The PDK used here is IHP SG13G2 with a modified .lib file: the timing, capacitance and power values were changed, while the .lef, .gds and wire RC files are unchanged. All results below are for the modified .lib, and differ from what the original PDK gives.

## src/rtl/rr_sched_pkg.sv

```systemverilog
// Shared types, sizes and the round-robin pick helper for the grant scheduler.
package rr_sched_pkg;

  localparam int unsigned NUM_REQ = 8;
  localparam int unsigned IDX_W   = 3;

  typedef enum logic {
    IDLE  = 1'b0,
    GRANT = 1'b1
  } state_t;

  // First set bit of req scanning upward from ptr, wrapping past the top index.
  function automatic logic [IDX_W-1:0] rr_pick(input logic [NUM_REQ-1:0] req,
                                               input logic [IDX_W-1:0]   ptr);
    logic [IDX_W-1:0] pick;
    logic [IDX_W-1:0] cand;
    logic             found;
    pick  = ptr;
    found = 1'b0;
    for (int unsigned k = 0; k < NUM_REQ; k++) begin
      cand = IDX_W'(32'(ptr) + k);
      if (!found && req[cand]) begin
        pick  = cand;
        found = 1'b1;
      end
    end
    return pick;
  endfunction

endpackage

```

## src/rtl/grant_decode_3to8.sv

```systemverilog
// Enabled index-to-one-hot decoder; all zero while disabled.
module grant_decode_3to8
  import rr_sched_pkg::*;
(
  input  logic [IDX_W-1:0]   idx,
  input  logic               en,
  output logic [NUM_REQ-1:0] onehot_c
);

  // One-hot expansion of idx gated by en.
  always_comb begin
    onehot_c = '0;
    if (en) begin
      onehot_c[idx] = 1'b1;
    end
  end

endmodule

```

## src/rtl/rr_grant_scheduler_8.sv

```systemverilog
// Round-robin scheduler sharing one resource among 8 requesters with a
// bounded hold budget and a single idle bubble between hand-offs.
module rr_grant_scheduler_8
  import rr_sched_pkg::*;
#(
  parameter int unsigned MAX_HOLD = 15,
  parameter int unsigned CNT_W    = 4
) (
  input  logic                 clk,
  input  logic                 rst_n,
  input  logic [NUM_REQ-1:0]   req,
  output logic [NUM_REQ-1:0]   grant,
  output logic [IDX_W-1:0]     grant_idx,
  output logic                 grant_valid,
  output logic                 busy,
  output logic                 preempt
);

  localparam logic [CNT_W-1:0] MAX_HOLD_C = CNT_W'(MAX_HOLD);
  localparam bit               PREEMPT_EN = (MAX_HOLD != 0);

  state_t             state_q, state_d;
  logic [IDX_W-1:0]   ptr_q, ptr_d;
  logic [IDX_W-1:0]   idx_q, idx_d;
  logic [CNT_W-1:0]   cnt_q, cnt_d;
  logic [NUM_REQ-1:0] others;

  // State, pointer, holder index and hold counter registers.
  always_ff @(posedge clk or negedge rst_n) begin
    if (!rst_n) begin
      state_q <= IDLE;
      ptr_q   <= '0;
      idx_q   <= '0;
      cnt_q   <= '0;
    end else begin
      state_q <= state_d;
      ptr_q   <= ptr_d;
      idx_q   <= idx_d;
      cnt_q   <= cnt_d;
    end
  end

  // Arbitration, release/preemption decisions and hold counting.
  always_comb begin
    state_d = state_q;
    ptr_d   = ptr_q;
    idx_d   = idx_q;
    cnt_d   = cnt_q;
    preempt = 1'b0;
    others  = req & ~(NUM_REQ'(1) << idx_q);
    case (state_q)
      IDLE: begin
        if (|req) begin
          idx_d   = rr_pick(req, ptr_q);
          cnt_d   = CNT_W'(1);
          state_d = GRANT;
        end
      end
      GRANT: begin
        if (!req[idx_q]) begin
          // Release wins over a coincident preemption.
          state_d = IDLE;
          ptr_d   = idx_q + IDX_W'(1);
          cnt_d   = '0;
        end else if (PREEMPT_EN && (cnt_q == MAX_HOLD_C) && (|others)) begin
          preempt = 1'b1;
          state_d = IDLE;
          ptr_d   = idx_q + IDX_W'(1);
          cnt_d   = '0;
        end else if (cnt_q < MAX_HOLD_C) begin
          cnt_d = cnt_q + CNT_W'(1);
        end
      end
      default: state_d = IDLE;
    endcase
  end

  assign busy        = (state_q == GRANT);
  assign grant_valid = busy;
  assign grant_idx   = idx_q;

  grant_decode_3to8 u_grant_decode (
    .idx      (idx_q),
    .en       (busy),
    .onehot_c (grant)
  );

endmodule

```

## config.mk

```make
export PLATFORM = ihp-sg13g2
export DESIGN_NAME = rr_grant_scheduler_8
export DESIGN_NICKNAME = d
export VERILOG_FILES = /design/src/rtl/rr_sched_pkg.sv /design/src/rtl/grant_decode_3to8.sv /design/src/rtl/rr_grant_scheduler_8.sv
export SDC_FILE = /design/constraint.sdc
export NUM_CORES = 1
export LEC_CHECK = 0
export BUFFER_PORTS_ARGS = -buffer_cell sg13g2_buf_4
export CAP_MARGIN = 20
export CORE_UTILIZATION = 25
export CTS_CLUSTER_DIAMETER = 150
export DETAILED_ROUTE_END_ITERATION = 7
export GPL_TIMING_DRIVEN = 0
export LIB_FILES = /design/modified/sg13g2_stdcell_typ_1p20V_25C.lib
export SLEW_MARGIN = 20
export SYNTH_ARGS = -nofsm -noshare
export SYNTH_HDL_FRONTEND = slang
export SYNTH_SLANG_ARGS = --single-unit
```

## constraint.sdc

```tcl
create_clock -name clk -period 1.95 [get_ports clk]
set_clock_uncertainty 0.05 [all_clocks]
set_input_delay 0.0975 -clock clk [delete_from_list [all_inputs] [get_ports clk]]
set_output_delay 0.0975 -clock clk [all_outputs]
set_load 0.005 [all_outputs]
```

## ihp-sg13g2_excerpts/config.mk

```make
# Some lines of ihp-sg13g2/config.mk
# A value set with ?= is a default, which the design's own settings replace.
export DONT_USE_CELLS += \
sg13g2_lgcp_1 \
sg13g2_sighold \
sg13g2_slgcp_1 \
sg13g2_dfrbp_2
export CORE_MARGIN ?= 17.5
export PLACE_DENSITY ?= 0.65
export MIN_ROUTING_LAYER    ?= Metal2
export MAX_ROUTING_LAYER    ?= Metal5
```

## ihp-sg13g2_excerpts/tech.lef

```lef
# Some lines of ihp-sg13g2/lef/sg13g2_tech.lef
LAYER Metal2
  TYPE ROUTING ;
  DIRECTION VERTICAL ;
  PITCH 0.48 ;
  WIDTH 0.20 ;
END Metal2
LAYER Metal3
  TYPE ROUTING ;
  DIRECTION HORIZONTAL ;
  PITCH 0.42 ;
  WIDTH 0.20 ;
END Metal3
LAYER Metal4
  TYPE ROUTING ;
  DIRECTION VERTICAL ;
  PITCH 0.48 ;
  WIDTH 0.20 ;
END Metal4
LAYER Metal5
  TYPE ROUTING ;
  DIRECTION HORIZONTAL ;
  PITCH 0.42 ;
  WIDTH 0.20 ;
END Metal5
# Some lines of ihp-sg13g2/lef/sg13g2_stdcell.lef
SITE CoreSite
  CLASS CORE ;
  SIZE 0.48 BY 3.78 ;
END CoreSite
```

## ihp-sg13g2_excerpts/setRC.tcl

```tcl
# Some lines of ihp-sg13g2/setRC.tcl
# Resistance in kohm and capacitance in pF, per um of wire. Final timing uses extracted values instead.
set_layer_rc -layer Metal2 -resistance 2.53519E-03 -capacitance 1.69121E-04
set_layer_rc -layer Metal3 -resistance 1.54329E-03 -capacitance 1.82832E-04
set_layer_rc -layer Metal4 -resistance 6.31424E-04 -capacitance 1.66454E-04
set_layer_rc -layer Metal5 -resistance 6.84051E-04 -capacitance 8.57431E-05
set_wire_rc -signal -resistance 2.07259E-03 -capacitance 1.73072E-04
set_wire_rc -clock -resistance 2.48603E-03 -capacitance 1.44812E-04
```

## ihp-sg13g2_excerpts/modified/cells.lib

```liberty
/* modified .lib: these are not the original PDK's values */
/* Excerpt of the modified library that the flow read. It holds, for a selection of cell families,
   the type with the most instances after synthesis of run 1. Some cells of the worst setup path
   after synthesis of run 1 are included. Delay tables are given for some arcs of that path, cut to
   the rows and columns near its slews and loads. Of an arc's conditions, only those that set its
   delay on the path are kept. The other tables are samples, cut to their first index points.
   Everything else is left out. */
/* /design/modified/sg13g2_stdcell_typ_1p20V_25C.lib (modified) */
library (sg13g2_stdcell_typ_1p20V_25C) {
  delay_model : table_lookup;
  capacitive_load_unit (1,pf);
  leakage_power_unit : "1pW";
  time_unit : "1ns";
  voltage_unit : "1V";
  nom_voltage : 1.2;
  power_lut_template (POWER_7x7ds1) {
    variable_1 : input_transition_time;
    variable_2 : total_output_net_capacitance;
  }
  lu_table_template (TIMING_DELAY_7x7ds1) {
    variable_1 : input_net_transition;
    variable_2 : total_output_net_capacitance;
  }
  power_lut_template (passive_POWER_7x1ds1) {
    variable_1 : input_transition_time;
  }
  cell (sg13g2_a21o_1) {
    area : 12.7008;
    pin (X) {
      direction : "output";
      function : "((A1*A2)+B1)";
      timing () {
        related_pin : "A2";
        timing_sense : positive_unate;
        timing_type : combinational;
        when : "!B1";
        cell_fall (TIMING_DELAY_7x7ds1) {
          index_1 ("0.0186, 0.0966");
          index_2 ("0.001, 0.0234");
          values ( \
            "0.0784313, 0.128726", \
            "0.102807, 0.153615" \
          );
        }
      }
    }
    pin (A1) {
      direction : "input";
      capacitance : 0.00290781;
      rise_capacitance : 0.00289968;
      fall_capacitance : 0.00291595;
    }
    pin (A2) {
      direction : "input";
      capacitance : 0.00300385;
      rise_capacitance : 0.00305099;
      fall_capacitance : 0.00295671;
    }
    pin (B1) {
      direction : "input";
      capacitance : 0.00281584;
      rise_capacitance : 0.00288468;
      fall_capacitance : 0.00274702;
    }
  }
  cell (sg13g2_a21oi_1) {
    area : 9.072;
    cell_leakage_power : 139.662;
    pin (Y) {
      direction : "output";
      function : "!((A1*A2)+B1)";
    }
    pin (A1) {
      direction : "input";
      capacitance : 0.00322489;
      rise_capacitance : 0.00319493;
      fall_capacitance : 0.00325485;
    }
    pin (A2) {
      direction : "input";
      capacitance : 0.00326295;
      rise_capacitance : 0.00331253;
      fall_capacitance : 0.00321338;
    }
    pin (B1) {
      direction : "input";
      capacitance : 0.00307977;
      rise_capacitance : 0.00315522;
      fall_capacitance : 0.00300434;
    }
  }
  cell (sg13g2_and2_1) {
    area : 9.072;
    cell_leakage_power : 183.021;
    pin (X) {
      direction : "output";
      function : "(A*B)";
      timing () {
        related_pin : "A";
        timing_sense : positive_unate;
        timing_type : combinational;
        cell_rise (TIMING_DELAY_7x7ds1) {
          index_1 ("0.0186, 0.0966");
          index_2 ("0.001, 0.0234");
          values ( \
            "0.0576788, 0.117521", \
            "0.0856839, 0.146373" \
          );
        }
      }
    }
    pin (A) {
      direction : "input";
      capacitance : 0.00272054;
      rise_capacitance : 0.00272248;
      fall_capacitance : 0.00271859;
    }
    pin (B) {
      direction : "input";
      capacitance : 0.00271365;
      rise_capacitance : 0.00277077;
      fall_capacitance : 0.00265653;
    }
  }
  cell (sg13g2_buf_1) {
    area : 7.2576;
    cell_leakage_power : 150.031;
    pin (X) {
      direction : "output";
      function : "A";
    }
    pin (A) {
      direction : "input";
      capacitance : 0.002535;
      rise_capacitance : 0.00256786;
      fall_capacitance : 0.00250214;
    }
  }
  cell (sg13g2_buf_16) {
    area : 45.36;
    pin (X) {
      direction : "output";
      function : "A";
      timing () {
        related_pin : "A";
        timing_sense : positive_unate;
        timing_type : combinational;
        cell_rise (TIMING_DELAY_7x7ds1) {
          index_1 ("0.0186, 0.0966, 0.174");
          index_2 ("0.001, 0.3744");
          values ( \
            "0.0503726, 0.116948", \
            "0.084249, 0.151898", \
            "0.106223, 0.175687" \
          );
        }
      }
    }
    pin (A) {
      direction : "input";
      capacitance : 0.0190959;
      rise_capacitance : 0.0194161;
      fall_capacitance : 0.0187757;
    }
  }
  cell (sg13g2_dfrbpq_1) {
    area : 48.9888;
    cell_leakage_power : 393.097;
    pin (Q) {
      direction : "output";
      function : "IQ";
      timing () {
        related_pin : "CLK";
        timing_sense : non_unate;
        timing_type : rising_edge;
        cell_rise (TIMING_DELAY_7x7ds1) {
          index_1 ("0.0186, 0.0966, 0.174");
          index_2 ("0.0234, 0.039");
          values ( \
            "0.177245, 0.211898", \
            "0.207762, 0.242507", \
            "0.2282, 0.262937" \
          );
        }
      }
    }
    pin (CLK) {
      direction : "input";
      capacitance : 0.00310204;
      rise_capacitance : 0.00332567;
      fall_capacitance : 0.00284114;
      internal_power () {
        rise_power (passive_POWER_7x1ds1) {
          index_1 ("0.0186, 0.0966, 0.174");
          values ( \
            "0.00751182, 0.00724914, 0.00726709" \
          );
        }
      }
    }
    pin (D) {
      direction : "input";
      capacitance : 0.00158997;
      rise_capacitance : 0.00157867;
      fall_capacitance : 0.00160129;
    }
    pin (RESET_B) {
      direction : "input";
      capacitance : 0.00569706;
      rise_capacitance : 0.00570818;
      fall_capacitance : 0.00568779;
    }
    ff (IQ,IQN) {
      clear : "RESET_B'";
      clocked_on : "CLK";
      next_state : "D";
    }
  }
  cell (sg13g2_inv_1) {
    area : 5.4432;
    cell_leakage_power : 63.0032;
    pin (Y) {
      direction : "output";
      function : "!(A)";
      timing () {
        related_pin : "A";
        timing_sense : negative_unate;
        timing_type : combinational;
        cell_rise (TIMING_DELAY_7x7ds1) {
          index_1 ("0.0186, 0.0966, 0.174");
          index_2 ("0.001, 0.0234, 0.039");
          values ( \
            "0.0255002, 0.105272, 0.15889", \
            "0.0493934, 0.15795, 0.213704", \
            "0.0613295, 0.199677, 0.261934" \
          );
        }
      }
    }
    pin (A) {
      direction : "input";
      capacitance : 0.00215059;
      rise_capacitance : 0.0021894;
      fall_capacitance : 0.00211178;
    }
  }
  cell (sg13g2_mux2_1) {
    area : 18.144;
    cell_leakage_power : 216.778;
    pin (X) {
      direction : "output";
      function : "(!S*A0)+(S*A1)";
      timing () {
        related_pin : "A1";
        timing_sense : positive_unate;
        timing_type : combinational;
        cell_rise (TIMING_DELAY_7x7ds1) {
          index_1 ("0.0186, 0.0966");
          index_2 ("0.001, 0.0234");
          values ( \
            "0.112445, 0.223717", \
            "0.162458, 0.276216" \
          );
        }
      }
      internal_power () {
        related_pin : "S";
        rise_power (POWER_7x7ds1) {
          index_1 ("0.0186, 0.0966, 0.174");
          index_2 ("0.001, 0.0234");
          values ( \
            "0.00744295, 0.00775504", \
            "0.00736805, 0.00766432", \
            "0.00734247, 0.00758068" \
          );
        }
      }
    }
    pin (A0) {
      direction : "input";
      capacitance : 0.00230786;
      rise_capacitance : 0.0023431;
      fall_capacitance : 0.00227261;
    }
    pin (A1) {
      direction : "input";
      capacitance : 0.00239423;
      rise_capacitance : 0.00242933;
      fall_capacitance : 0.00235913;
    }
    pin (S) {
      direction : "input";
      capacitance : 0.00419176;
      rise_capacitance : 0.00423017;
      fall_capacitance : 0.00415334;
    }
  }
  cell (sg13g2_nand2_1) {
    area : 7.2576;
    cell_leakage_power : 133.243;
    pin (Y) {
      direction : "output";
      function : "!(A*B)";
      timing () {
        related_pin : "A";
        timing_sense : negative_unate;
        timing_type : combinational;
        cell_rise (TIMING_DELAY_7x7ds1) {
          index_1 ("0.0186, 0.0966");
          index_2 ("0.001, 0.0234");
          values ( \
            "0.0197647, 0.0755685", \
            "0.0380239, 0.112676" \
          );
        }
      }
    }
    pin (A) {
      direction : "input";
      capacitance : 0.00274163;
      rise_capacitance : 0.00278126;
      fall_capacitance : 0.00270201;
    }
    pin (B) {
      direction : "input";
      capacitance : 0.00282921;
      rise_capacitance : 0.00294123;
      fall_capacitance : 0.00271719;
    }
  }
  cell (sg13g2_nor2_1) {
    area : 7.2576;
    cell_leakage_power : 121.068;
    pin (Y) {
      direction : "output";
      function : "!(A+B)";
      timing () {
        related_pin : "A";
        timing_sense : negative_unate;
        timing_type : combinational;
        cell_rise (TIMING_DELAY_7x7ds1) {
          index_1 ("0.0186, 0.0966");
          index_2 ("0.001, 0.0234");
          values ( \
            "0.0427869, 0.176375", \
            "0.0669228, 0.208121" \
          );
        }
      }
    }
    pin (A) {
      direction : "input";
      capacitance : 0.00252376;
      rise_capacitance : 0.00250011;
      fall_capacitance : 0.00254742;
    }
    pin (B) {
      direction : "input";
      capacitance : 0.00242282;
      rise_capacitance : 0.002484;
      fall_capacitance : 0.00236163;
    }
  }
  cell (sg13g2_o21ai_1) {
    area : 9.072;
    cell_leakage_power : 119.042;
    pin (Y) {
      direction : "output";
      function : "!((A1+A2)*B1)";
      timing () {
        related_pin : "B1";
        timing_sense : negative_unate;
        timing_type : combinational;
        when : "(!A1 * A2)";
        cell_rise (TIMING_DELAY_7x7ds1) {
          index_1 ("0.0186, 0.0966");
          index_2 ("0.001, 0.0234, 0.039");
          values ( \
            "0.0249007, 0.0986698, 0.148343", \
            "0.0474924, 0.139893, 0.190647" \
          );
        }
      }
      internal_power () {
        related_pin : "B1";
        rise_power (POWER_7x7ds1) {
          index_1 ("0.0186, 0.0966, 0.174");
          index_2 ("0.001, 0.0234");
          values ( \
            "0.00119104, 0.00155222", \
            "0.00108318, 0.00138622", \
            "0.00118746, 0.00128449" \
          );
        }
      }
    }
    pin (A1) {
      direction : "input";
      capacitance : 0.00256238;
      rise_capacitance : 0.00263278;
      fall_capacitance : 0.00249198;
    }
    pin (A2) {
      direction : "input";
      capacitance : 0.00253886;
      rise_capacitance : 0.00268093;
      fall_capacitance : 0.00239678;
    }
    pin (B1) {
      direction : "input";
      capacitance : 0.00243932;
      rise_capacitance : 0.00250771;
      fall_capacitance : 0.00237093;
    }
  }
  cell (sg13g2_or2_1) {
    area : 9.072;
    cell_leakage_power : 98.8097;
    pin (X) {
      direction : "output";
      function : "(A+B)";
    }
    pin (A) {
      direction : "input";
      capacitance : 0.00266625;
      rise_capacitance : 0.00265604;
      fall_capacitance : 0.00267645;
    }
    pin (B) {
      direction : "input";
      capacitance : 0.00248089;
      rise_capacitance : 0.00253688;
      fall_capacitance : 0.00242489;
    }
  }
  cell (sg13g2_or4_1) {
    area : 14.5152;
    pin (X) {
      direction : "output";
      function : "(A+B+C+D)";
      timing () {
        related_pin : "A";
        timing_sense : positive_unate;
        timing_type : combinational;
        cell_fall (TIMING_DELAY_7x7ds1) {
          index_1 ("0.0966, 0.174, 0.3294");
          index_2 ("0.001, 0.0234");
          values ( \
            "0.32089, 0.452179", \
            "0.349412, 0.481646", \
            "0.39196, 0.527445" \
          );
        }
      }
    }
    pin (A) {
      direction : "input";
      capacitance : 0.00279488;
      rise_capacitance : 0.0028091;
      fall_capacitance : 0.00278065;
    }
    pin (B) {
      direction : "input";
      capacitance : 0.00269692;
      rise_capacitance : 0.00273483;
      fall_capacitance : 0.00265902;
    }
    pin (C) {
      direction : "input";
      capacitance : 0.00266154;
      rise_capacitance : 0.0027166;
      fall_capacitance : 0.00260649;
    }
    pin (D) {
      direction : "input";
      capacitance : 0.00257287;
      rise_capacitance : 0.0026855;
      fall_capacitance : 0.00246025;
    }
  }
  cell (sg13g2_xnor2_1) {
    area : 14.5152;
    cell_leakage_power : 163.604;
    pin (Y) {
      direction : "output";
      function : "!(A^B)";
      timing () {
        related_pin : "B";
        timing_sense : positive_unate;
        timing_type : combinational;
        when : "A";
        cell_rise (TIMING_DELAY_7x7ds1) {
          index_1 ("0.0186, 0.0966, 0.174");
          index_2 ("0.001, 0.0234, 0.039");
          values ( \
            "0.0980235, 0.19425, 0.255894", \
            "0.144477, 0.242873, 0.30509", \
            "0.175218, 0.274902, 0.337416" \
          );
        }
      }
    }
    pin (A) {
      direction : "input";
      capacitance : 0.00466609;
      rise_capacitance : 0.00469363;
      fall_capacitance : 0.00463854;
    }
    pin (B) {
      direction : "input";
      capacitance : 0.0042233;
      rise_capacitance : 0.00424098;
      fall_capacitance : 0.00420562;
    }
  }
}
```

(results with the modified .lib)
=== Word level (Yosys, flattened, before mapping) ===
Index checks and enable logic that the tools add are counted.

* Flip-flop bits (word level): 11
* Input port bits: 10
* Output and inout port bits: 14
* Logic and storage cells: 116

* $add $sub $neg: 9
* $lt $le $gt $ge: 11
* Equal/unequal tests: 4
* Shift operators: 1
* Multiplexer cells: 63
* Bitwise logic cells: 3
* Reduce and logical (&&, ||, !) cells: 21

{| class="wikitable"
|+ Operators with widths
! operator !! count
|-
| 1-bit two-way mux || 37
|-
| 3-bit by 4-bit < comparator with 1-bit output (second input constant) || 9
|-
| 1-bit binary-select mux with 3-bit select || 9
|-
| 3-bit two-way mux || 9
|-
| 4-bit two-way mux || 4
|-
| 8-bit OR reduction || 2
|-
| 3-bit adder (second input constant) || 4
|-
| 1-bit logical AND || 9
|-
| 8-bit bitwise AND || 1
|-
| 8-bit two-way mux || 1
|-
| 8-bit inverter || 1
|-
| 4-bit one-hot mux with 2 select lines || 1
|-
| 1-bit by 3-bit left shift with 8-bit output (first input constant) || 1
|-
| 1-bit logical NOT || 7
|-
| 3-bit by 1-bit adder with 3-bit output (second input constant) || 2
|-
| 3-bit by 2-bit adder with 3-bit output (second input constant) || 2
|-
| 2-bit AND reduction || 3
|-
| 4-bit by 1-bit adder with 4-bit output (second input constant) || 1
|-
| 4-bit equality test (second input constant) || 1
|-
| 4-bit < comparator (second input constant) || 1
|-
| 4-bit by 2-bit != test with 1-bit output (second input constant) || 1
|-
| 1-bit demux with 3-bit select || 1
|-
| 3-bit by 1-bit greater-or-equal comparator with 1-bit output (second input constant) || 1
|-
| 2-bit by 1-bit != test with 1-bit output (second input constant) || 1
|-
| other kinds (3) || 3
|}

=== Depth between registers and ports, before layout ===
Gate-level depths: netlist of run 1.

* Depth after elaboration: 38
* Depth in mapped cells: 10

=== Cells and area by module ===
From an unflattened synthesis of run 1, not the netlist that was laid out.

* Cell total of the unflattened synthesis: 228
* Area total of the unflattened synthesis: 2,953.4 µm²

{| class="wikitable"
|+ By module, submodules not included
! module !! instances !! cells each !! area each (µm²)
|-
| rr_grant_scheduler_8 || 1 || 215 || 2,830.0
|-
| grant_decode_3to8 || 1 || 13 || 123.4
|}

=== Worst setup path after synthesis of run 1 ===
No wires, ideal clock.

* Kind: register to register
* Start: reg ptr_q[0]
* End: reg idx_q[1], in the netlist grant_idx[1]
* Setup time: 99 ps
* Data arrival time: 1,679 ps
* Setup slack: 122 ps
* Cell stages (with the launch flop): 9
* Buffers on the path: 1
* Clock period less this slack: 1,828 ps
* Cell sequence: dfrbpq_1 > buf_16 > mux2_2 > mux4_1 > or4_1 > a21o_1 > o21ai_1 > xnor2_1 > mux2_1

* Cells in the longest elaborated chain, start to end: 38

{| class="wikitable"
|+ RTL lines
! element !! line !! RTL
|-
| start, declared || rr_grant_scheduler_8.sv:23 || <nowiki>logic [IDX_W-1:0] ptr_q, ptr_d;</nowiki>
|-
| start signal, assigned || rr_grant_scheduler_8.sv:37 || <nowiki>ptr_q <= ptr_d;</nowiki>
|-
| 1-bit binary-select mux with 3-bit select || rr_sched_pkg.sv:22 || <nowiki>if (!found && req[cand]) begin</nowiki>
|-
| 1-bit two-way mux (not written as such) || rr_sched_pkg.sv:22 ||
|-
| 1-bit two-way mux || rr_sched_pkg.sv:22 ||
|-
| 1-bit two-way mux || rr_grant_scheduler_8.sv:53 || <nowiki>if (|req) begin</nowiki>
|-
| 1-bit two-way mux || rr_grant_scheduler_8.sv:51 || <nowiki>case (state_q)</nowiki>
|-
| 1-bit logical NOT || rr_sched_pkg.sv:22 ||
|-
| 1-bit logical AND || rr_sched_pkg.sv:22 ||
|-
| 1-bit two-way mux || rr_sched_pkg.sv:22 ||
|-
| [22 not listed] || n/a ||
|-
| 1-bit logical NOT || rr_sched_pkg.sv:22 ||
|-
| 1-bit logical AND || rr_sched_pkg.sv:22 ||
|-
| 1-bit two-way mux || rr_sched_pkg.sv:22 ||
|-
| 1-bit two-way mux || rr_grant_scheduler_8.sv:53 ||
|-
| 1-bit two-way mux || rr_grant_scheduler_8.sv:51 ||
|-
| 1-bit logical NOT || rr_sched_pkg.sv:22 ||
|-
| 1-bit logical AND || rr_sched_pkg.sv:22 ||
|-
| 3-bit two-way mux * || rr_sched_pkg.sv:22 ||
|-
| end signal, assigned || rr_grant_scheduler_8.sv:38 || <nowiki>idx_q <= idx_d;</nowiki>
|-
| end, declared || rr_grant_scheduler_8.sv:24 || <nowiki>logic [IDX_W-1:0] idx_q, idx_d;</nowiki>
|}

Every way passes the cells marked *; elsewhere a longest branch is shown, timed or not. The select of a mux whose other input is x is not followed.
A chain may end at the register's enable or synchronous reset.

=== Worst setup path after layout of run 1 ===
Ends and elaborated chain as after synthesis.

=== Cells and area after synthesis of run 1, for the excerpt's cell types ===
{| class="wikitable"
|+ Instances and area
! cell !! count !! area (µm²)
|-
| nor2_1 || 20 || 145.2
|-
| o21ai_1 || 19 || 172.4
|-
| mux2_1 || 17 || 308.4
|-
| nand2_1 || 17 || 123.4
|-
| a21oi_1 || 15 || 136.1
|-
| dfrbpq_1 || 11 || 538.9
|-
| inv_1 || 9 || 49.0
|-
| xnor2_1 || 7 || 101.6
|-
| buf_1 || 5 || 36.3
|-
| and2_1 || 4 || 36.3
|-
| or2_1 || 4 || 36.3
|-
| a21o_1 || 3 || 38.1
|-
| buf_16 || 1 || 45.4
|-
| or4_1 || 1 || 14.5
|-
| types not in the excerpt (17) || 52 || 805.4
|-
| all cells || 185 || 2,587.1
|}

=== Cell delays on the worst setup path before layout of run 1 ===
No wires, ideal clock.

* Kind: register to register
* Launch clock arrival: 0.0000 ns

{| class="wikitable"
|+ Arcs
! cell !! timing arc !! edges !! input slew (ns) !! fanout !! load (pF) !! cell delay (ns) !! arrival at the output (ns)
|-
| dfrbpq_1 || CLK->Q || rise->rise || 0.0000 || 2 || 0.0236 || 0.1705 || 0.1705
|-
| buf_16 || A->X || rise->rise || 0.0833 || 10 || 0.0454 || 0.0865 || 0.2570
|-
| mux2_2 || S->X || rise->fall || 0.0253 || 5 || 0.0115 || 0.2749 || 0.5319
|-
| mux4_1 || A2->X || fall->fall || 0.0746 || 5 || 0.0134 || 0.3613 || 0.8932
|-
| or4_1 || A->X || fall->fall || 0.1070 || 2 || 0.0057 || 0.3521 || 1.2453
|-
| a21o_1 || A2->X || fall->fall || 0.0766 || 1 || 0.0024 || 0.0996 || 1.3450
|-
| o21ai_1 || B1->Y || fall->rise || 0.0208 || 1 || 0.0042 || 0.0363 || 1.3813
|-
| xnor2_1 || B->Y || rise->rise || 0.0770 || 1 || 0.0024 || 0.1391 || 1.5203
|-
| mux2_1 || A1->X || rise->rise || 0.0866 || 1 || 0.0016 || 0.1590 || 1.6793
|}

* Data arrival time: 1.6793 ns
* Required time: 1.8010 ns
* Setup slack: 0.1217 ns

(results with the modified .lib)
==> results of run 1 <==
[worst register-to-register path, stage by stage (launching register included)]
cell and delay (ns):
dfrbpq_2 0.18, buf_16 0.07, buf_16 0.06, mux2_2 0.28, mux2_1 0.20, mux2_1 0.22, or4_1 0.35, a21o_1 0.10
o21ai_1 0.04, xnor2_1 0.16, mux2_1 0.19
[registers in the layout (all words and copies together) (netlist names)]
| name | flops |
|---|---|
| busy | 1 |
| ptr_q | 3 |
| grant_idx | 3 |
| cnt_q | 4 |
[how the worst min path moves through the flow]
stage	start	end	slack, ns	depth (start not counted)
floorplan	rst_n	busy$_DFF_PN0_	0.13	0
global placement	cnt_q[1]$_DFFE_PN0P_	cnt_q[1]$_DFFE_PN0P_	0.19	2
detailed placement	cnt_q[1]$_DFFE_PN0P_	cnt_q[1]$_DFFE_PN0P_	0.19	2
CTS	rst_n	grant_idx[0]$_DFFE_PN0P_	0.05	1
global route	rst_n	grant_idx[0]$_DFFE_PN0P_	0.04	1
finish	rst_n	grant_idx[0]$_DFFE_PN0P_	0.05	1
[area by class of cell]
cell class	count	area share, %
Multi-Input combinational cell	155	57.1
Sequential cell	11	16.3
Timing Repair Buffer	60	19.9
Buffer	8	3.17
Inverter	11	1.91
Clock buffer	4	1.58
[per-stage QoR]
step / util, % / power (mW)
final: 33.4 / 1.96
after global routing: 33.4 / 2.13
after CTS: 33.1 / 1.90
after detailed placement: 30.2 / 1.67
after global placement: 29.3 / 1.61
after floorplan: - / 1.28
[timing repair]
item / 4_1_cts / 5_1_grt
setup endpoints to repair: 2 / 3
gates resized for setup: 7 / 8
cloned: 0 / 0
setup buffers: 25 / 2
pin swaps: 4 / 1
[metal layers]
metal   share of wire (%)  vias up
Metal5                  0        -
Metal3                 46       50
Metal4                3.5        0
Metal2                 50      750
Metal1                  -      816
[placed cells by master, fill, tap and decap left out, types with 2 or more instances in the layout]
master	Yosys	layout
nor2b_1	2	2
nor2_1	20	19
nand2_1	17	17
nand2b_1	6	6
buf_1	5	35
a21oi_1	15	13
o21ai_1	19	19
a22oi_1	5	5
or2_1	4	4
nand3_1	6	6
nor3_1	9	9
inv_1	9	9
buf_4	1	29
and2_1	4	4
inv_2	2	2
and3_1	2	2
buf_2	1	6
a21o_1	3	3
dfrbpq_1	11	10
mux2_1	17	16
buf_16	1	2
mux2_2	3	4
xnor2_1	7	7
mux4_1	9	9
a21oi_2	0	2
[power by group through the flow]
stage          clock network [mW]  logic, mW  registers (mW)
2_1_floorplan                   0      0.929           0.352
3_3_place_gp                    0       1.23           0.382
3_5_place_dp                    0       1.32           0.351
4_1_cts                     0.115       1.44           0.350
5_1_grt                     0.127       1.65           0.359
6_report                    0.112       1.50           0.348
[cells by family after synthesis]
| family | share of synthesized area, % |
|---|---|
| AOI/OAI and AO/OA | 16.1 |
| xor gates and xnor gates | 4.49 |
| buffers and inverters | 6.52 |
| DFF | 20.8 |
| muxes | 27.5 |
| and+or+nand+nor | 24.6 |
==> impl_summary.md, run 1 <==
Die
The starting density of the core is 26.0%. The number of placed I/O pins is 24. The floorplan has 26 rows. The horizontal die dimension is 137 um. The well-tap cell count is 0. After floorplanning, the core was sized to cover 9950 sq um. The die covers 18700 sq um.

The height of the die is 137 um.

Synth
Synthesis inferred 11 register bits. Ranked by total cell area, the synthesized netlist is headed by dfrbpq_1 21%, mux4_1 13%, mux2_1 12%, o21ai_1 6.7%, nor2_1 5.6%. After synthesis, the largest area contributor takes up 20.8% of total cell area. The synthesized net count is 195. The largest area contributor in the netlist is dfrbpq_1. The average footprint of a synthesized cell is 14.0 sq um. By count the netlist is led by 20 x nor2_1, 19 x o21ai_1, 17 x mux2_1, 17 x nand2_1, 15 x a21oi_1. For this run, the number of Yosys warnings is 1. The netlist area before placement is 2590 sq um. The most used flip-flop cell after synthesis is dfrbpq_1. The most frequently used cell type in the post-synthesis netlist is nor2_1. Synthesis handed over a netlist of 185 instances. The number of unique standard cell types used by synthesis is 31. The fraction of the yosys area taken by sequential cells is 20.8%.

CTS
The H-tree level count is 1. After clock tree synthesis, the clock-pin slew on the worst setup and hold paths is 0.04 ns. The clock insertion delay at the later pin of the skew report is 0.15 ns. The root buffer cell is buf_4. After clock tree synthesis, the flow added hold-fix buffers numbering 0. The number of buffers on the longest clock path is 2.

Counting the buffers created by CTS gives 3. TritonCTS built the clock tree. The number of clock sinks is 11.

Final layout
After filler insertion, the fill cell instance count of the layout stands at 655. In the final layout, the multi-input gates occupy 1900 sq um. The final antenna diode count is 0. Cells with a size suffix above 1 make up 18.9% of the layout. The finished layout holds 249 standard cells, fillers aside. The post-route cell area is 3320 sq um. In the final layout, flip-flops and latches occupy 541 sq um. The net count of the finished layout is 260. The layout overhead on the synthesized area is 28.3%.

STA
The tightest hold margin is 0.0499 ns. Counting I/O delays and the setup requirement, the final critical path takes 2.00 ns. At the pin with the least slew margin, the transition time is 0.276 ns. The fmax is 500 MHz. The summed negative setup slack over all endpoints is -0.0507 ns. The count of endpoints failing setup in the final report is 1.

The share of the clock period used by the worst path after layout is 103%. The hold violation count in the final report is 0. Across all setup checks in the final design, the least slack found is -0.0507 ns. The worst pin sits at a relative slew slack of 89.0%. Setup repair after global routing could not meet its margin everywhere. The max-slew violation count is 0. The max-fanout violation count was 0.

Routing
For this run, design rule violations remaining after detail routing come to 0. The routed wirelength normalized by instance count is 24.5 um. Using the TritonRoute via totals, the vias-per-cell ratio works out to 6.49. The number of violations reported at the end of detailed-routing iteration 0 is 71. For this block, wires on Metal2 add up to 3.07 mm. For this block, the routed nets add up to 6.11 mm of wire. The number of nets with antenna violations after detailed routing is 0.

For this run, the detailed router's first-pass iteration total came to 4. The routed layout has 1616 vias. The Metal4 wire length is 215 um.

The routed design uses 2.82 mm of Metal3 wire.

Critical path
The register-to-register setup slack is -0.05 ns. The critical path ends at grant_idx[1]$_DFFE_PN0P_. The depth of the critical timing path with buffers and inverters included is 10. For the worst setup path, the data arrival time is 2.00 ns. The number of cells traversed by the worst register-to-register path is 10. On the worst path, the slowest cell contributes a delay of 0.35 ns. The kind of end point of the critical path is a flop.

Walking the worst path, the cells encountered are buf_16, buf_16, mux2_2, mux2_1, mux2_1, or4_1, a21o_1, o21ai_1, xnor2_1, mux2_1. The critical path class is reg -> reg. The most used cell along the critical path is mux2_1. The worst register-to-register path ends at grant_idx[1]$_DFFE_PN0P_. The reg-to-reg critical path startpoint is ptr_q[0]$_DFFE_PN0P_. The required time reported for the critical path endpoint is 1.95 ns. The slowest cell on the critical path is or4_1. Broken down by cell family, the worst path's largest delay share belongs to multiplexers.

STA classifies the critical path startpoint as a flop. The maximum fanout along the worst path is 6. Tracing the worst setup path back leads to its startpoint at ptr_q[0]$_DFFE_PN0P_. The worst path buffer plus inverter count is 2.

GRT
For this run, global-route usage on Metal4 was measured as 0%. The number of global-route vias before repair is 1641. Global routing consumed, on the Metal3 layer, 7.32% of the routing resources.

The wire length of the first global-routing pass is 9.96 mm. The most congested layer reported by global routing is Metal2. The all-layer global routing usage is 4.48%.

The pin count of the biggest net entering global routing is 9. Global routing finished with a remaining overflow of 0. The initial antenna violation count was 0. Global routing consumed, on the Metal2 layer, 11.0% of the routing resources.

Status
The final reports fail on negative setup slack. The run finished, with violations left.

Pwr
In this run the power spent charging and discharging nets is 0.862 mW. The total leakage power is 460 nW. Per report_power, the clock group accounts for 5.7% of the total.

The worst-case vdd ir drop is 0.00562 V. The sequential fraction of design power is 17.7%. The power density normalized to cell area is 592 nW/um^2. The share of total power in combinational logic is 76.6%.

The internal power component is 1.10 mW. The switching part of the total power is 43.9%.

Placed design
Input and output buffers added on the ports amount to 23. The detailed placement HPWL is 4.49 mm. The global placement routability congestion is 0.485. Before CTS, the worst setup slack after placement is -0.303 ns. The instance area after placement is 3010 sq um. The number of placed cells counting well taps is 220.

Flow run
The number of maximum-capacitance violations is 0.

Min path
The class of the most critical hold timing path is in -> async.
Note: power is estimated with default switching activity, not from simulation.
==> run 2, diff against run 1 <==
--- a/config.mk
+++ b/config.mk
@@ -12,6 +12,7 @@
 export DETAILED_ROUTE_END_ITERATION = 7
 export GPL_TIMING_DRIVEN = 0
 export LIB_FILES = /design/modified/sg13g2_stdcell_typ_1p20V_25C.lib
+export SETUP_SLACK_MARGIN = 0.3
 export SLEW_MARGIN = 20
 export SYNTH_ARGS = -nofsm -noshare
 export SYNTH_HDL_FRONTEND = slang
(results with the modified .lib)
==> impl_summary.md, run 2 (same netlist as run 1, synthesis figures left out) <==
Die
The number of placement rows was 26 (unchanged). The well-tap cell count is 0 (unchanged). The starting density of the core is 26.0% (unchanged). The number of placed I/O pins is 24 (unchanged). The height of the die is 137 um (unchanged). The core box area was 9950 sq um (unchanged). The horizontal die dimension was 137 um (unchanged). The die area is 18700 sq um (unchanged).

GRT
The pin count of the biggest net entering global routing is 9 (unchanged). The all-layer global routing usage is 4.56% (+0.077 points). The wire length of the first global-routing pass came to 10.0 mm (+0.51%). The number of global-route vias before repair was 1655 (+0.85%).

The initial antenna violation count came to 0 (unchanged). The total congestion overflow after global routing is 0 (unchanged).

Critical path
The maximum fanout along the worst path is 6 (unchanged). The reg-to-reg critical path startpoint is ptr_q[0]$_DFFE_PN0P_. The required time reported for the critical path endpoint is 1.95 ns (about the same). The number of cells traversed by the worst register-to-register path is 10 (unchanged). The critical path class is reg -> reg. The kind of end point of the critical path is a flop. The data arrival time at the worst-slack endpoint is 2.01 ns (about the same). In this run the worst setup path begins at ptr_q[0]$_DFFE_PN0P_.

The category of the worst setup path launch point is a flop.

Routing
The routed wirelength normalized by instance count was 24.6 um (+0.24%). The detailed-routing iteration count for the pre-antenna-repair pass came to 4 (unchanged). The number of violations reported at the end of detailed-routing iteration 0 is 80 (+13%). The routed via count is 1543 (-4.5%).

The aggregate routed wire length was 6.10 mm (-0.16%). The number of nets with antenna violations after detailed routing came to 0 (unchanged). The number of vias per cell after detailed routing is 6.22 (-4.1%). The DRC violation count after routing is 0 (unchanged).

Status
The checks that failed: negative setup slack. The run finished, with violations left.

Pwr
The net switching power was 0.844 mW (-2.1%). The worst-case vdd ir drop was 0.00878 V (+56%). The share of total power in the clock network came to 5.7% (about the same). The switching part of the total power is 43.1% (-0.74 points). The power density normalized to cell area was 591 nW/um^2 (about the same). The sequential fraction of design power is 17.8% (about the same). The share of total power in combinational logic is 76.5% (about the same). The internal power component is 1.11 mW (+0.94%). The total power after layout is 1.96 mW (-0.37%). The total leakage power came to 455 nW (-0.97%).

Final layout
The post-layout instance count excluding filler cells is 248 (-0.40%). The layout overhead on the synthesized area is 27.9%. The library cell used most frequently in the layout, excluding fill and tap cells, is buf_1. The final antenna diode count was 0 (unchanged).

The flip-flop count of the largest register after layout is 4 (unchanged). The largest register by flop count is cnt_q. The number of nets in the final layout is 259 (-0.38%). The share of layout cells above drive strength 1 came to 19.4% (+0.48 points). The utilization of the core after routing came to 33.2% (-0.11 points). In the layout the commonest cells are 34 x buf_1, 28 x buf_4, 19 x nor2_1, 19 x o21ai_1, 16 x nand2_1.

CTS
The total clock buffers created by CTS is 3 (unchanged). The number of clock sinks is 11 (unchanged). The cell sitting at the root of the clock tree is a buf_4. The clock insertion delay at the later pin of the skew report is 0.15 ns (about the same).

The clock-pin slew of the registers on the worst-case setup and hold paths came to 0.04 ns (about the same). The number of buffers on the longest clock path is 2 (unchanged). The H-tree level count is 1 (unchanged).

The TritonCTS clock tree is built.

STA
The max-slew violation count is 0 (unchanged). The share of the clock period used by the worst path after layout is 103% (+0.29 points). The hold violation count in the final report came to 0 (unchanged).

The max-fanout violation count is 0 (unchanged). The fmax is 498 MHz (-0.28%). The count of endpoints failing setup in the final report was 2 (+1). The normalized max-slew margin came to 88.6% (-0.37 points). The post-route worst setup slack is -0.0562 ns (-0.00556 ns). The tightest hold margin is 0.0525 ns (+0.00251 ns).

The actual transition at the worst max-transition pin is 0.285 ns (+0.00916 ns). Setup repair after global routing could not meet its margin everywhere. The minimum period implied by the final worst setup slack came to 2.01 ns (+0.00556 ns).

Placed design
The number of placed cells counting well taps was 220 (unchanged). The detailed placement HPWL is 4.54 mm (+0.99%). The global placement routability congestion came to 0.493 (+1.6%). The count of buffers from port buffering is 23 (unchanged).

Min path
The min-delay analysis places its worst path in the category in -> async.

Flow run
The number of maximum-capacitance violations is 0 (unchanged).
-- run 2: worst max-delay path, stage by stage, from the launching register on --
cell and delay (ns):
dfrbpq_2 0.18, buf_16 0.07, buf_16 0.06, mux2_2 0.29, mux2_1 0.20, mux2_1 0.22
or4_1 0.37, a21o_1 0.11, o21ai_1 0.04, xnor2_1 0.15, mux2_1 0.17
-- run 2: power groups by stage --
stage	combinational, mW	sequential, mW	clock [mW]
global route	1.65	0.357	0.122
global placement	1.23	0.385	0
finish	1.50	0.348	0.111
CTS	1.45	0.349	0.112
detailed placement	1.31	0.351	0
floorplan	0.929	0.353	0
-- run 2: worst paths after layout --
| check | endpoint | slack (ns) |
|---|---|---|
| max | grant_idx[1]$_DFFE_PN0P_ | -0.06 |
| min | grant_idx[2]$_DFFE_PN0P_ | 0.05 |
| max reg2reg | grant_idx[1]$_DFFE_PN0P_ | -0.06 |
| min reg2reg | cnt_q[1]$_DFFE_PN0P_ | 0.21 |
| max in group asynchronous | cnt_q[1]$_DFFE_PN0P_ | 1.52 |
| min in group clk | cnt_q[0]$_DFFE_PN0P_ | 0.18 |
-- run 2: layout make-up --
| class | instances | area [sq um] |
|---|---|---|
| fillers | 677 | 6640 |
| multi-input cells | 155 | 1900 |
| repair buffers | 59 | 648 |
| flip-flops and latches | 11 | 541 |
| plain buffers | 8 | 107 |
| inverters | 11 | 63.5 |
| clock buffers | 4 | 52.6 |
-- run 2: metrics by stage --
step | setup slack, ns | area [sq um] | setup TNS (ns)
after detailed placement | -0.221 | 3010 | -0.411
after CTS | -0.0192 | 3260 | -0.0192
final | -0.0562 | 3310 | -0.0778
after floorplan | 0.153 | 2590 | 0
after global routing | -0.168 | 3310 | -0.282
after global placement | -0.0278 | 2920 | -0.0278
-- run 2: per-layer routing --
layer	up-vias	GRT usage [%]	routed length, um
Metal4	0	0.228	228
Metal3	38	7.40	2670
Metal2	697	11.0	3200
Metal5	-	0	0
Metal1	808	-	-
-- run 2: what timing repair did --
item | 4_1_cts | 5_1_grt
setup buffers | 21 | 3
setup endpoints to repair | 7 | 11
pin swaps | 4 | 5
hold buffers | 0 | 0
resized for setup | 6 | 7
==> run 3, diff against run 2 <==
--- a/config.mk
+++ b/config.mk
@@ -5,13 +5,14 @@
 export SDC_FILE = /design/constraint.sdc
 export NUM_CORES = 1
 export LEC_CHECK = 0
-export BUFFER_PORTS_ARGS = -buffer_cell sg13g2_buf_4
+export BUFFER_PORTS_ARGS = -buffer_cell sg13g2_buf_2
 export CAP_MARGIN = 20
 export CORE_UTILIZATION = 25
 export CTS_CLUSTER_DIAMETER = 150
 export DETAILED_ROUTE_END_ITERATION = 7
 export GPL_TIMING_DRIVEN = 0
 export LIB_FILES = /design/modified/sg13g2_stdcell_typ_1p20V_25C.lib
+export PLACE_DENSITY_LB_ADDON = 0.08
 export SETUP_SLACK_MARGIN = 0.3
 export SLEW_MARGIN = 20
 export SYNTH_ARGS = -nofsm -noshare
(results with the modified .lib)
==> impl_summary.md, run 3 (same netlist as run 1, synthesis figures left out) <==
STA
The fmax is 502 MHz (+0.73%). The count of endpoints failing setup in the final report is 2 (unchanged). The summed negative setup slack over all endpoints is -0.0689 ns (+0.00891 ns). The max-slew violation count is 0 (unchanged).

The tightest hold margin came to 0.0638 ns (+0.0114 ns). The minimum period implied by the final worst setup slack is 1.99 ns (-0.0145 ns). The normalized max-slew margin is 88.5% (-0.16 points). The max-fanout violation count is 0 (unchanged). The hold violation count in the final report is 0 (unchanged). Setup repair after global routing could not meet its margin everywhere. The post-route worst setup slack is -0.0418 ns (+0.0145 ns). The share of the clock period used by the worst path after layout came to 102% (-0.74 points). The actual transition at the worst max-transition pin came to 0.289 ns (+0.00407 ns).

Die
The height of the die was 137 um (unchanged). The starting density of the core is 26.0% (unchanged). The horizontal die dimension is 137 um (unchanged). The number of placed I/O pins is 24 (unchanged). The die area came to 18700 sq um (unchanged). The number of placement rows is 26 (unchanged).

The well-tap cell count came to 0 (unchanged). The core box area came to 9950 sq um (unchanged).

Final layout
The library cells used most frequently in the layout, excluding fill and tap cells, are 35 x buf_1, 30 x buf_2, 20 x nor2_1, 19 x o21ai_1. The layout overhead on the synthesized area is 25.7%. The most common cell after layout, fill and taps aside is buf_1.

The flip-flop count of the largest register after layout is 4 (unchanged). The post-layout instance count excluding filler cells came to 252 (+1.6%). The final antenna diode count is 0 (unchanged). The share of layout cells above drive strength 1 came to 20.2% (+0.88 points). The layout filler cell count is 705 (+4.1%).

The post-route cell area is 3250 sq um (-1.7%). More flip-flops sit in one register than any other, and that register is cnt_q. The number of nets in the final layout is 263 (+1.5%).

Routing
The aggregate routed wire length is 6.83 mm (+12%). The routed length on Metal3 was 2.90 mm (+8.8%). The routed wirelength normalized by instance count came to 27.1 um (+10%).

The Metal2 wire length was 3.64 mm (+14%). The DRC violation count after routing is 0 (unchanged). The detailed-routing iteration count for the pre-antenna-repair pass is 4 (unchanged).

The Metal4 wire length is 286 um (+25%). The number of nets with antenna violations after detailed routing came to 0 (unchanged). The number of vias per cell after detailed routing is 6.48 (+4.1%).

The routed via count is 1632 (+5.8%). The number of violations reported at the end of detailed-routing iteration 0 is 128 (+60%).

GRT
The wire length of the first global-routing pass came to 10.6 mm (+6.0%). The all-layer global routing usage is 5.03% (+0.48 points). The total congestion overflow after global routing was 0 (unchanged). The number of global-route vias before repair was 1593 (-3.7%). The initial antenna violation count is 0 (unchanged). The pin count of the biggest net entering global routing came to 9 (unchanged).

Critical path
The required time reported for the critical path endpoint came to 1.95 ns (about the same). Walking the worst path, the cells encountered are buf_16, buf_16, mux2_2, mux2_1, mux2_1, or4_1, a21o_1, o21ai_1, xnor2_1, mux2_1. The reg-to-reg critical path startpoint is ptr_q[0]$_DFFE_PN0P_.

The register-to-register setup slack was -0.04 ns (about the same). The maximum fanout along the worst path is 4 (-2). The peak per-stage delay on the critical path was 0.33 ns (-0.04 ns). The most used cell along the critical path is mux2_1. The data arrival time at the worst-slack endpoint came to 1.99 ns (-0.02 ns). The number of cells traversed by the worst register-to-register path is 10 (unchanged). The category of the worst setup path launch point is a flop. The slowest cell on the critical path is or4_1.

The critical path class is reg -> reg. The kind of end point of the critical path is a flop. The worst register-to-register path ends at grant_idx[1]$_DFFE_PN0P_.

Pwr
The total leakage power is 451 nW (-0.83%). The net switching power is 0.875 mW (+3.6%). The total power after layout came to 1.99 mW (+1.5%). The share of total power in the clock network is 5.6% (about the same). The power density normalized to cell area came to 610 nW/um^2 (+3.2%). The worst-case vdd ir drop was 0.00647 V (-26%). The share of total power in combinational logic is 77.0% (+0.5 points).

The switching part of the total power is 44.1% (+0.92 points). The internal power component came to 1.11 mW (-0.17%). The sequential fraction of design power is 17.4% (-0.4 points).

CTS
The total clock buffers created by CTS is 3 (unchanged). The H-tree level count is 1 (unchanged). The number of buffers on the longest clock path is 2 (unchanged). The root buffer cell is buf_4. The number of clock sinks came to 11 (unchanged).

The number of buffers added to fix hold violations after cts is 0 (unchanged). The clock insertion delay at the later pin of the skew report was 0.15 ns (about the same). TritonCTS built the clock tree. The clock-pin slew of the registers on the worst-case setup and hold paths came to 0.04 ns (about the same).

Status
The run finished, with violations left. The checks that failed: negative setup slack.

Placed design
The count of buffers from port buffering came to 23 (unchanged). The number of placed cells counting well taps was 220 (unchanged). The detailed placement HPWL was 5.13 mm (+13%).

The global placement routability congestion is 0.486 (-1.5%). The instance area after placement came to 2880 sq um (-4.2%).

Min path
In this run the worst hold path is classified as in -> async.

Flow run
The number of maximum-capacitance violations is 0 (unchanged).
-- run 3: cell count changes in the layout (fill, tap and decap cells not counted), sizes merged --
cell  previous run  this run
buf             71        75
-- run 3: metrics by stage --
step                setup WS (ns)  util, %
global route               -0.186     32.7
CTS                       -0.0445     31.8
floorplan                   0.153        -
global placement           -0.118     28.1
finish                    -0.0418     32.7
detailed placement         -0.313     29.0
-- run 3: worst max path at each step --
stage | from | end | slack (ns) | cells past startpoint
after global routing | ptr_q[0]$_DFFE_PN0P_ | grant_idx[0]$_DFFE_PN0P_ | -0.19 | 12
after global placement | ptr_q[1]$_DFFE_PN0P_ | grant_idx[1]$_DFFE_PN0P_ | -0.12 | 9
after CTS | ptr_q[0]$_DFFE_PN0P_ | grant_idx[1]$_DFFE_PN0P_ | -0.04 | 10
after floorplan | ptr_q[0]$_DFFE_PN0P_ | grant_idx[1]$_DFFE_PN0P_ | 0.15 | 8
final | ptr_q[0]$_DFFE_PN0P_ | grant_idx[1]$_DFFE_PN0P_ | -0.04 | 10
after detailed placement | ptr_q[0]$_DFFE_PN0P_ | grant_idx[1]$_DFFE_PN0P_ | -0.31 | 10
-- run 3: final cells by class --
class                           count  area [sq um]  share of cell area [%]
Buffer                              8           107                    3.29
Clock buffer                        4          52.6                    1.62
Inverter                           11          63.5                    1.95
Multi-Input combinational cell    155          1900                    58.3
Sequential cell                    11           541                    16.6
Timing Repair Buffer               63           591                    18.2
-- run 3: what timing repair did --
item | 4_1_cts | 5_1_grt
pin swaps | 5 | 4
setup buffers | 23 | 5
gates resized for setup | 9 | 11
setup endpoints to repair | 8 | 11
-- run 3: per-layer routing --
metal   global-route usage (%)  part of all wire, %  vias up
Metal1                       -                    -      818
Metal2                    13.0                   53      764
Metal3                    7.67                   42       50
Metal4                   0.127                  4.2        0
Metal5                       0                    0        -
-- run 3: critical path: cells and delay by family, from the launching register on --
| family | cells | cell delay, ns |
|---|---|---|
| flip-flops | 1 | 0.18 |
| buffers and inverters | 2 | 0.14 |
| AND/OR/NAND/NOR | 1 | 0.33 |
| AO/OA/AOI/OAI | 2 | 0.15 |
| XOR/XNOR | 1 | 0.15 |
| multiplexers | 4 | 0.89 |
-- run 3: power by group through the flow --
stage | logic, mW | registers, mW | clock network [mW]
2_1_floorplan | 0.929 | 0.353 | 0
3_3_place_gp | 1.22 | 0.383 | 0
3_5_place_dp | 1.32 | 0.349 | 0
4_1_cts | 1.46 | 0.349 | 0.115
5_1_grt | 1.71 | 0.355 | 0.122
6_report | 1.53 | 0.345 | 0.111
